===== src/rtl/usb_rx_pkg.sv =====
// Shared types and constants for the full-speed USB receive packet controller.
package usb_rx_pkg;

   // Receive controller states
   typedef enum logic [2:0] {
      StIdle,
      StHunt,
      StData,
      StEop,
      StErr
   } rx_state_e;

   // Decoded SYNC as seen LSB-first in the hunt register: seven 0s then a 1
   localparam logic [7:0] SYNC_PAT    = 8'h80;
   // Run of 1s after which the transmitter inserts a stuffed 0
   localparam logic [2:0] STUFF_LIMIT = 3'd6;

   // PID byte layout: packet type in the low nibble, its complement in the high nibble
   localparam int unsigned PID_TYPE_LSB = 0;
   localparam int unsigned PID_CHK_LSB  = 4;
   localparam int unsigned PID_FIELD_W  = 4;

   // True when the check nibble is the bitwise complement of the type nibble
   function automatic logic pid_ok(input logic [7:0] pid);
      return pid[PID_TYPE_LSB +: PID_FIELD_W] == ~pid[PID_CHK_LSB +: PID_FIELD_W];
   endfunction

endpackage


===== src/rtl/usb_rx_unstuff.sv =====
// Bit de-stuffing: tracks the run of consecutive 1s and decides, per recovered bit,
// whether the bit is data (bit_keep) or a stuff position carrying an illegal 1 (stuff_err).
module usb_rx_unstuff
   import usb_rx_pkg::*;
(
   input  logic clk,
   input  logic rst,
   input  logic clr,
   input  logic load,
   input  logic en,
   input  logic bit_vld,
   input  logic bit_in,
   output logic bit_keep,
   output logic stuff_err
);

   logic [2:0] ones_q;
   logic [2:0] ones_d;
   logic       at_limit;
   logic       live;

   // Keep/drop decision and next ones count
   always_comb begin
      at_limit  = (ones_q == STUFF_LIMIT);
      live      = bit_vld & en;
      bit_keep  = live & ~at_limit;
      stuff_err = live & at_limit & bit_in;
      ones_d    = ones_q;
      if (clr) begin
         ones_d = 3'd0;
      end else if (load) begin
         // The final 1 of SYNC already counts toward the run
         ones_d = 3'd1;
      end else if (live) begin
         ones_d = (at_limit || !bit_in) ? 3'd0 : ones_q + 3'd1;
      end
   end

   // Ones-run counter
   always_ff @(posedge clk or negedge rst) begin
      if (!rst) begin
         ones_q <= 3'd0;
      end else begin
         ones_q <= ones_d;
      end
   end

endmodule


===== src/rtl/usb_rx_ctrl.sv =====
// USB full-speed receive packet controller: SYNC hunt, de-stuffing, LSB-first byte
// assembly, EOP detection and sticky per-packet framing error flags.
// Optional feature macro: USB_RX_PID_CHECK_EN enables the first-byte PID check driving pid_err;
// without it pid_err is held at 0.
module usb_rx_ctrl
   import usb_rx_pkg::*;
#(
   parameter int unsigned MAX_BYTES = 64,
   parameter int unsigned CNT_W     = $clog2(MAX_BYTES + 1)
) (
   input  logic             clk,
   input  logic             rst,
   input  logic             rx_en,
   input  logic             bit_vld,
   input  logic             bit_in,
   input  logic             se0,
   output logic             rx_active,
   output logic             pkt_start,
   output logic [7:0]       data_out,
   output logic             data_vld,
   output logic [CNT_W-1:0] byte_cnt,
   output logic             pkt_end,
   output logic             err_stuff,
   output logic             err_align,
   output logic             err_ovf,
   output logic             pid_err
);

   localparam logic [CNT_W-1:0] MAX_CNT = CNT_W'(MAX_BYTES);

   rx_state_e  state;
   // Only the upper seven bits of each shift register are ever read back
   logic [6:0] hunt_sr;
   logic [6:0] byte_sr;
   logic [2:0] bit_cnt;
   logic [7:0] hunt_nxt;
   logic [7:0] byte_nxt;
   logic       sync_hit;
   logic       data_en;
   logic       bit_keep;
   logic       stuff_err;
   logic       byte_done;

   // Candidate shift-register values and qualified events for this bit time
   always_comb begin
      hunt_nxt  = {bit_in, hunt_sr};
      byte_nxt  = {bit_in, byte_sr};
      sync_hit  = rx_en & bit_vld & ~se0 & (state == StHunt) & (hunt_nxt == SYNC_PAT);
      data_en   = rx_en & ~se0 & (state == StData);
      byte_done = bit_keep & (bit_cnt == 3'd7);
   end

   usb_rx_unstuff u_unstuff (
      .clk       (clk),
      .rst       (rst),
      .clr       (~rx_en),
      .load      (sync_hit),
      .en        (data_en),
      .bit_vld   (bit_vld),
      .bit_in    (bit_in),
      .bit_keep  (bit_keep),
      .stuff_err (stuff_err)
   );

   // Receive FSM with registered outputs
   always_ff @(posedge clk or negedge rst) begin
      if (!rst) begin
         state     <= StIdle;
         hunt_sr   <= 7'h00;
         byte_sr   <= 7'h00;
         bit_cnt   <= 3'd0;
         rx_active <= 1'b0;
         pkt_start <= 1'b0;
         data_out  <= 8'h00;
         data_vld  <= 1'b0;
         byte_cnt  <= '0;
         pkt_end   <= 1'b0;
         err_stuff <= 1'b0;
         err_align <= 1'b0;
         err_ovf   <= 1'b0;
      end else begin
         pkt_start <= 1'b0;
         data_vld  <= 1'b0;
         pkt_end   <= 1'b0;
         if (!rx_en) begin
            // Abort: no pkt_end, partial byte dropped
            state     <= StIdle;
            rx_active <= 1'b0;
            bit_cnt   <= 3'd0;
            hunt_sr   <= 7'h7f;
         end else begin
            // Hunt register restarts from idle-line J whenever we are not hunting
            if (state != StHunt) begin
               hunt_sr <= 7'h7f;
            end
            if (bit_vld) begin
               unique case (state)
                  StIdle: state <= StHunt;
                  StHunt: begin
                     if (se0) begin
                        hunt_sr <= 7'h7f;
                     end else if (sync_hit) begin
                        state     <= StData;
                        hunt_sr   <= 7'h7f;
                        pkt_start <= 1'b1;
                        rx_active <= 1'b1;
                        err_stuff <= 1'b0;
                        err_align <= 1'b0;
                        err_ovf   <= 1'b0;
                        byte_cnt  <= '0;
                        bit_cnt   <= 3'd0;
                     end else begin
                        hunt_sr <= hunt_nxt[7:1];
                     end
                  end
                  StData: begin
                     if (se0) begin
                        state <= StEop;
                        if (bit_cnt != 3'd0) begin
                           err_align <= 1'b1;
                        end
                     end else if (stuff_err) begin
                        err_stuff <= 1'b1;
                        state     <= StErr;
                     end else if (bit_keep) begin
                        byte_sr <= byte_nxt[7:1];
                        if (byte_done) begin
                           bit_cnt <= 3'd0;
                           if (byte_cnt == MAX_CNT) begin
                              err_ovf <= 1'b1;
                              state   <= StErr;
                           end else begin
                              data_out <= byte_nxt;
                              data_vld <= 1'b1;
                              byte_cnt <= byte_cnt + 1'b1;
                           end
                        end else begin
                           bit_cnt <= bit_cnt + 3'd1;
                        end
                     end
                  end
                  StEop: begin
                     if (!se0) begin
                        pkt_end   <= 1'b1;
                        rx_active <= 1'b0;
                        state     <= StHunt;
                        // K instead of J after SE0 is a malformed EOP
                        if (!bit_in) begin
                           err_align <= 1'b1;
                        end
                     end
                  end
                  StErr: begin
                     // Remaining EOP handling (wait for J) is shared with StEop
                     if (se0) begin
                        state <= StEop;
                     end
                  end
                  default: state <= StIdle;
               endcase
            end
         end
      end
   end

`ifdef USB_RX_PID_CHECK_EN
   // PID flag: cleared at SYNC, set alongside the first byte's data_vld when it fails the check
   always_ff @(posedge clk or negedge rst) begin
      if (!rst) begin
         pid_err <= 1'b0;
      end else if (sync_hit) begin
         pid_err <= 1'b0;
      end else if (byte_done && byte_cnt == '0 && !pid_ok(byte_nxt)) begin
         pid_err <= 1'b1;
      end
   end
`else
   assign pid_err = 1'b0;
`endif

endmodule

===== config.mk =====
export PLATFORM = asap7
export DESIGN_NAME = usb_rx_ctrl
export DESIGN_NICKNAME = d
export VERILOG_FILES = /design/src/rtl/usb_rx_pkg.sv /design/src/rtl/usb_rx_unstuff.sv /design/src/rtl/usb_rx_ctrl.sv
export SDC_FILE = /design/constraint.sdc
export NUM_CORES = 1
export LEC_CHECK = 0
export BUFFER_PORTS_ARGS = -buffer_cell BUFx2_ASAP7_75t_R
export CAP_MARGIN = 40
export CORE_MARGIN = 1
export CORE_UTILIZATION = 30
export CORNER = BC
export CTS_BUF_LIST = BUFx16f_ASAP7_75t_R
export DETAILED_ROUTE_END_ITERATION = 10
export GPL_ROUTABILITY_DRIVEN = 0
export PLACE_DENSITY = 0.57
export REMOVE_ABC_BUFFERS = 1
export SYNTH_ARGS = -nofsm -noshare
export SYNTH_HDL_FRONTEND = slang
export SYNTH_SLANG_ARGS = --single-unit

===== constraint.sdc =====
# times in ps, capacitances in fF
create_clock -name clk -period 320 [get_ports clk]
set_input_delay 64 -clock clk [delete_from_list [all_inputs] [get_ports clk]]
set_output_delay 64 -clock clk [all_outputs]
set_load 5 [all_outputs]

==> flow_metrics.env, run 1 <==
export IMPL_ys_seq_area_share_pct=47.4
export IMPL_pwr_share_comb_pct=32.2
export IMPL_fp_dieH_um=13.0
export IMPL_cts_resized=0
export IMPL_power_density_nw_per_um2=16800
export IMPL_grt_max_degree=46
export IMPL_postCtsSetupRepairBufs=0
export IMPL_sequentialPowerShare_pct=34.9
export IMPL_portBuffers=27
export IMPL_max_clock_freq_mhz=3990
export IMPL_intPower_uw=454
export IMPL_power_switching_uw=266
export IMPL_grt_pass1_vias=2266
export IMPL_cts_buffer_depth=2
export IMPL_num_rows=40
export IMPL_dpl_cell_area_um2=40.9
export IMPL_wirelength_um=635
export IMPL_hold_class="register to register"
export IMPL_worst_pin_slew_ps=145
export IMPL_synth_seq_cells=45
export IMPL_overflow=0
export IMPL_p_leak_uw=0.0219
export IMPL_synth_main_ff_cell="DFFASRHQNx1"
export IMPL_clkTransAtPathRegs_ps=10
export IMPL_max_cap_viol_count=0
export IMPL_hold_viol_final=0
export IMPL_start_util_pct=30.5
export IMPL_drc=0
export IMPL_fp_dieW_um=13.0
export IMPL_rsz0062_at_grt="no"
export IMPL_grt_pass1_wl_um=1040
export IMPL_worstSetupEndpoint="byte_cnt[1]"
export IMPL_pin_count=29
export IMPL_final_cell_mix="DFFASRHQNx1, TIEHIx1, INVx1"
export IMPL_synth_cell_type_count=33
export IMPL_coreArea_um2=118
export IMPL_ir_drop_uv=5350
export IMPL_n_antenna_cell=0
export IMPL_r2r_slack_ps=70
export IMPL_startpoint="state[2]"
export IMPL_area_growth_pct=18.8
export IMPL_drive_gt1_share_pct=27.8
export IMPL_dp_cells=388
export IMPL_dp_hpwl_um=476
export IMPL_synthArstFlopShare_pct=100
export IMPL_grt_total_usage_pct=4.69
export IMPL_path_class="register to register"
export IMPL_wl_per_cell_um=1.60
export IMPL_cp_arrival_ps=269
export IMPL_cp_required_ps=339
export IMPL_nets=321
export IMPL_cts_tree="done"
export IMPL_vias_per_cell=6.02
export IMPL_ant_nets=0
export IMPL_synthCells=251
export IMPL_clkPwrFrac_pct=32.9
export IMPL_fin_setup_tns_ps=0
export IMPL_synth_area_per_cell_um2=0.143
export IMPL_dr_pass1_iters=3
export IMPL_cts_inserted_buffers=5
export IMPL_cts_hold_buf=0
export IMPL_final_cell_area_um2=42.8
export IMPL_outcome="finished clean"
export IMPL_ys_warn_count=1
export IMPL_r2r_start="state[2]"
export IMPL_min_period_over_period_pct=78.3
export IMPL_die_area_um2=168
export IMPL_insertion_delay_ps=33
export IMPL_p_total_uw=720
export IMPL_instances_no_fill=396
export IMPL_slew_violations=0
export IMPL_root_buffer="BUFx16f"
export IMPL_fillCellCount=585
export IMPL_post_route_min_period_ps=250
export IMPL_finalSetupViolations=0
export IMPL_cp_max_fo=9
export IMPL_skew_ps=3.29
export IMPL_crit_path_end_kind="register"
export IMPL_slew_headroom_pct=54.7
export IMPL_cts_sinks=45
export IMPL_syn_area_um2=36.0
export IMPL_initialDrtViolationCount=56
export IMPL_r2r_cells=6
export IMPL_startpoint_type="register"
export IMPL_final_util_pct=36.3
export IMPL_r2r_end="byte_cnt[1]"
export IMPL_htreeDepth=2
export IMPL_vias=2382
export IMPL_p_sw_share_pct=37.0
## cells in the mapped netlist, types with 7 or more instances
master	count	area [um2]
AOI21x1	12	1.40
AND3x1	16	1.40
DFFASRHQNx1	45	17.1
NAND2x1	12	1.05
NOR2x1	9	0.787
AOI22x1	7	1.02
INVx1	34	1.49
AND2x2	13	1.14
OA21x2	15	1.53
OR3x1	13	1.14
OR4x1	7	0.714
BUFx2	7	0.510
## worst max-delay path: stages (launching register included)
cell         delay [ps]
DFFASRHQNx1          63
NAND2x1              27
NOR2x1               30
OA31x2               38
OR3x1                35
OR4x1                33
OAI21x1               7
## worst min path at each step
stage / from / endpoint / slack, ps / cells past startpoint
floorplan: hunt_sr[0] / hunt_sr[0] / 37 / 1
global placement: hunt_sr[0] / hunt_sr[0] / 38 / 1
detailed placement: hunt_sr[0] / hunt_sr[0] / 39 / 1
CTS: hunt_sr[0] / hunt_sr[0] / 39 / 1
global route: hunt_sr[0] / hunt_sr[0] / 40 / 1
finish: hunt_sr[0] / hunt_sr[0] / 39 / 1
## flip-flops by register name, summed over array words and instances (netlist names)
name              count
byte_cnt              7
byte_sr               7
pkt_end               1
data_out              8
pkt_start             1
state                 3
err_stuff             1
err_align             1
bit_cnt               3
data_vld              1
err_ovf               1
u_unstuff.ones_q      3
rx_active             1
hunt_sr               7
## kinds of logic after synthesis
kind of cell | after synthesis | share of synthesized area (%)
flip-flops | 45 | 47.4
buffers and inverters | 53 | 8.67
AND/OR/NAND/NOR | 94 | 24.4
XOR/XNOR | 3 | 1.34
other | 2 | 0.243
AO/OA/AOI/OAI | 54 | 17.9
## power groups by stage
stage | clock [uW] | combinational, uW | sequential [uW]
3_3_place_gp | 0 | 231 | 255
3_5_place_dp | 0 | 231 | 255
6_report | 237 | 231 | 251
4_1_cts | 240 | 232 | 252
2_1_floorplan | 0 | 180 | 256
5_1_grt | 246 | 241 | 254
## routing by layer
metal / track usage, % / vias up / wire length (um)
M7: 0 / - / 0
M6: 0 / 0 / 0
M5: 1.14 / 0 / 15
M4: 1.87 / 16 / 52
M3: 9.17 / 91 / 303
M2: 10.9 / 1343 / 264
M1: - / 932 / -
## area by class of cell
cell class	instances	area (um2)	share of cell area, %
Timing Repair Buffer	28	2.06	4.81
Sequential cell	45	17.1	39.9
Multi-Input combinational cell	151	15.7	36.8
Tie cell	46	2.01	4.71
Clock buffer	5	1.60	3.75
Inverter	38	1.74	4.06
Clock inverter	3	0.248	0.580
Tap cell	80	2.33	5.46
## metrics by stage
step	setup WS, ps	hold slack (ps)
5_1_grt	61.4	40.0
3_3_place_gp	54.6	38.4
3_5_place_dp	51.1	38.6
4_1_cts	69.9	38.8
6_report	69.5	38.6
2_1_floorplan	86.5	37.1
(Power assumes the default switching activity.)
==> inputs of run 2 (changes only) <==
==> constraint.sdc (replaced) <==
# times in ps, capacitances in fF
create_clock -name clk -period 256 [get_ports clk]
set_input_delay 51.2 -clock clk [delete_from_list [all_inputs] [get_ports clk]]
set_output_delay 51.2 -clock clk [all_outputs]
set_load 5 [all_outputs]
==> run 2 against run 1 <==
- global-route usage is 0.32 points higher
- wire length up 5.0%
- via count rose by 4.2%
- register-to-register slack got worse by 44 ps
- first-iteration DRC count unchanged
- highest routed layer unchanged
- sequential cell count did not move
- sequential share of layout area is 0.96 points lower
- cell area increased by 2.5%
- cell count grew 2.3%
- worst setup slack worse by 44 ps
- critical path depth unchanged
==> flow_metrics.env, run 2 (synthesis results as in run 1) <==
export IMPL_outcome="finished clean"
export IMPL_max_cap_viol_count=0
export IMPL_n_antenna_cell=0
export IMPL_post_route_min_period_ps=231
export IMPL_portBuffers=27
export IMPL_cts_sinks=45
export IMPL_grt_total_usage_pct=5.01
export IMPL_skew_ps=4.10
export IMPL_worstSetupEndpoint="byte_cnt[1]"
export IMPL_r2r_end="byte_cnt[1]"
export IMPL_drive_gt1_share_pct=29.8
export IMPL_cts_inserted_buffers=5
export IMPL_clkPwrFrac_pct=33.1
export IMPL_root_buffer="BUFx16f"
export IMPL_die_area_um2=168
export IMPL_dr_pass1_iters=3
export IMPL_power_switching_uw=344
export IMPL_route_m3_wl_um=334
export IMPL_slew_headroom_pct=53.5
export IMPL_final_util_pct=37.2
export IMPL_area_growth_pct=21.8
export IMPL_crit_path_end_kind="register"
export IMPL_grt_pass1_wl_um=1090
export IMPL_startpoint="state[2]"
export IMPL_hold_class="primary input to register"
export IMPL_coreArea_um2=118
export IMPL_min_period_over_period_pct=90.1
export IMPL_fin_setup_tns_ps=0
export IMPL_worst_pin_slew_ps=149
export IMPL_highest_layer="M5"
export IMPL_start_util_pct=30.5
export IMPL_ir_drop_uv=8260
export IMPL_grt_pass1_vias=2312
export IMPL_largest_reg_flops=8
export IMPL_p_leak_uw=0.0228
export IMPL_cp_required_ps=275
export IMPL_cts_tree="done"
export IMPL_startpoint_type="register"
export IMPL_pin_count=29
export IMPL_cts_hold_buf=0
export IMPL_cts_buffer_depth=2
export IMPL_max_clock_freq_mhz=4340
export IMPL_num_rows=40
export IMPL_fp_dieW_um=13.0
export IMPL_drc=0
export IMPL_wirelength_um=667
export IMPL_vias_per_cell=6.13
export IMPL_clkTransAtPathRegs_ps=11
export IMPL_cp_max_fo=9
export IMPL_power_density_nw_per_um2=21100
export IMPL_fp_dieH_um=13.0
export IMPL_finalSetupViolations=0
export IMPL_ant_nets=0
export IMPL_sequentialPowerShare_pct=32.7
export IMPL_insertion_delay_ps=34
export IMPL_dp_cells=397
export IMPL_rsz0062_at_grt="no"
export IMPL_cp_arrival_ps=250
export IMPL_dp_hpwl_um=499
export IMPL_fillCellCount=589
export IMPL_postCtsSetupRepairBufs=0
export IMPL_nets=330
export IMPL_r2r_cells=6
export IMPL_wl_per_cell_um=1.65
export IMPL_r2r_slack_ps=25
export IMPL_m4WireLength_um=49
export IMPL_overflow=0
export IMPL_intPower_uw=581
export IMPL_vias=2483
export IMPL_r2r_start="state[2]"
export IMPL_m2Wirelength_um=270
export IMPL_grt_max_degree=46
export IMPL_worst_hold_slack_ps=37.8
export IMPL_slew_violations=0
export IMPL_final_cell_mix="DFFASRHQNx1, TIEHIx1, INVx1"
export IMPL_path_class="register to register"
export IMPL_cts_resized=0
export IMPL_p_sw_share_pct=37.2
export IMPL_hold_viol_final=0
export IMPL_initialDrtViolationCount=56
export IMPL_pwr_share_comb_pct=34.2
export IMPL_htreeDepth=2
export IMPL_largest_register="data_out"
export IMPL_instances_no_fill=405
[run 2: critical path, cell delays in order (launching register included)]
cell         delay [ps]
DFFASRHQNx1          64
NAND2x1              27
NOR2x1               20
OA31x2               30
OR3x1                35
OR4x1                33
OAI21x1               6
[run 2: cell type report]
cell class / instances / area (um2) / area share, %
Tie cell: 46 / 2.01 / 4.59
Multi-Input combinational cell: 151 / 15.7 / 35.9
Inverter: 38 / 1.74 / 3.96
Sequential cell: 45 / 17.1 / 38.9
Timing Repair Buffer: 37 / 2.84 / 6.49
Tap cell: 80 / 2.33 / 5.32
Clock inverter: 3 / 0.510 / 1.16
Clock buffer: 5 / 1.60 / 3.66
[run 2: how the worst min path moves through the flow]
stage | startpoint | slack, ps | end | cells after the start
CTS | rx_en | 37 | u_unstuff.ones_q[1] | 2
global placement | hunt_sr[0] | 38 | hunt_sr[0] | 1
global route | rx_en | 38 | u_unstuff.ones_q[1] | 2
floorplan | rst | 34 | bit_cnt[0] | 0
detailed placement | hunt_sr[0] | 39 | hunt_sr[0] | 1
finish | rx_en | 38 | u_unstuff.ones_q[1] | 2
[run 2: metrics by stage]
stage / setup slack [ps] / area [um2] / total power (uW)
2_1_floorplan: 22.5 / 36.5 / 545
3_3_place_gp: 19.3 / 41.7 / 622
3_5_place_dp: 18.1 / 41.7 / 623
4_1_cts: 26.5 / 43.8 / 931
5_1_grt: 17.6 / 43.8 / 955
6_report: 25.3 / 43.8 / 925
[run 2: layer usage]
| metal | GRT usage [%] | up-vias |
|---|---|---|
| M7 | 0 | - |
| M6 | 0 | 0 |
| M5 | 1.06 | 0 |
| M4 | 1.89 | 18 |
| M3 | 10.1 | 104 |
| M2 | 11.4 | 1411 |
| M1 | - | 950 |
[run 2: power by group through the flow]
stage / clock, uW / combinational (uW) / sequential [uW]
floorplan: 0 / 225 / 320
global placement: 0 / 315 / 307
detailed placement: 0 / 316 / 307
CTS: 311 / 317 / 303
global route: 318 / 331 / 306
finish: 307 / 316 / 303
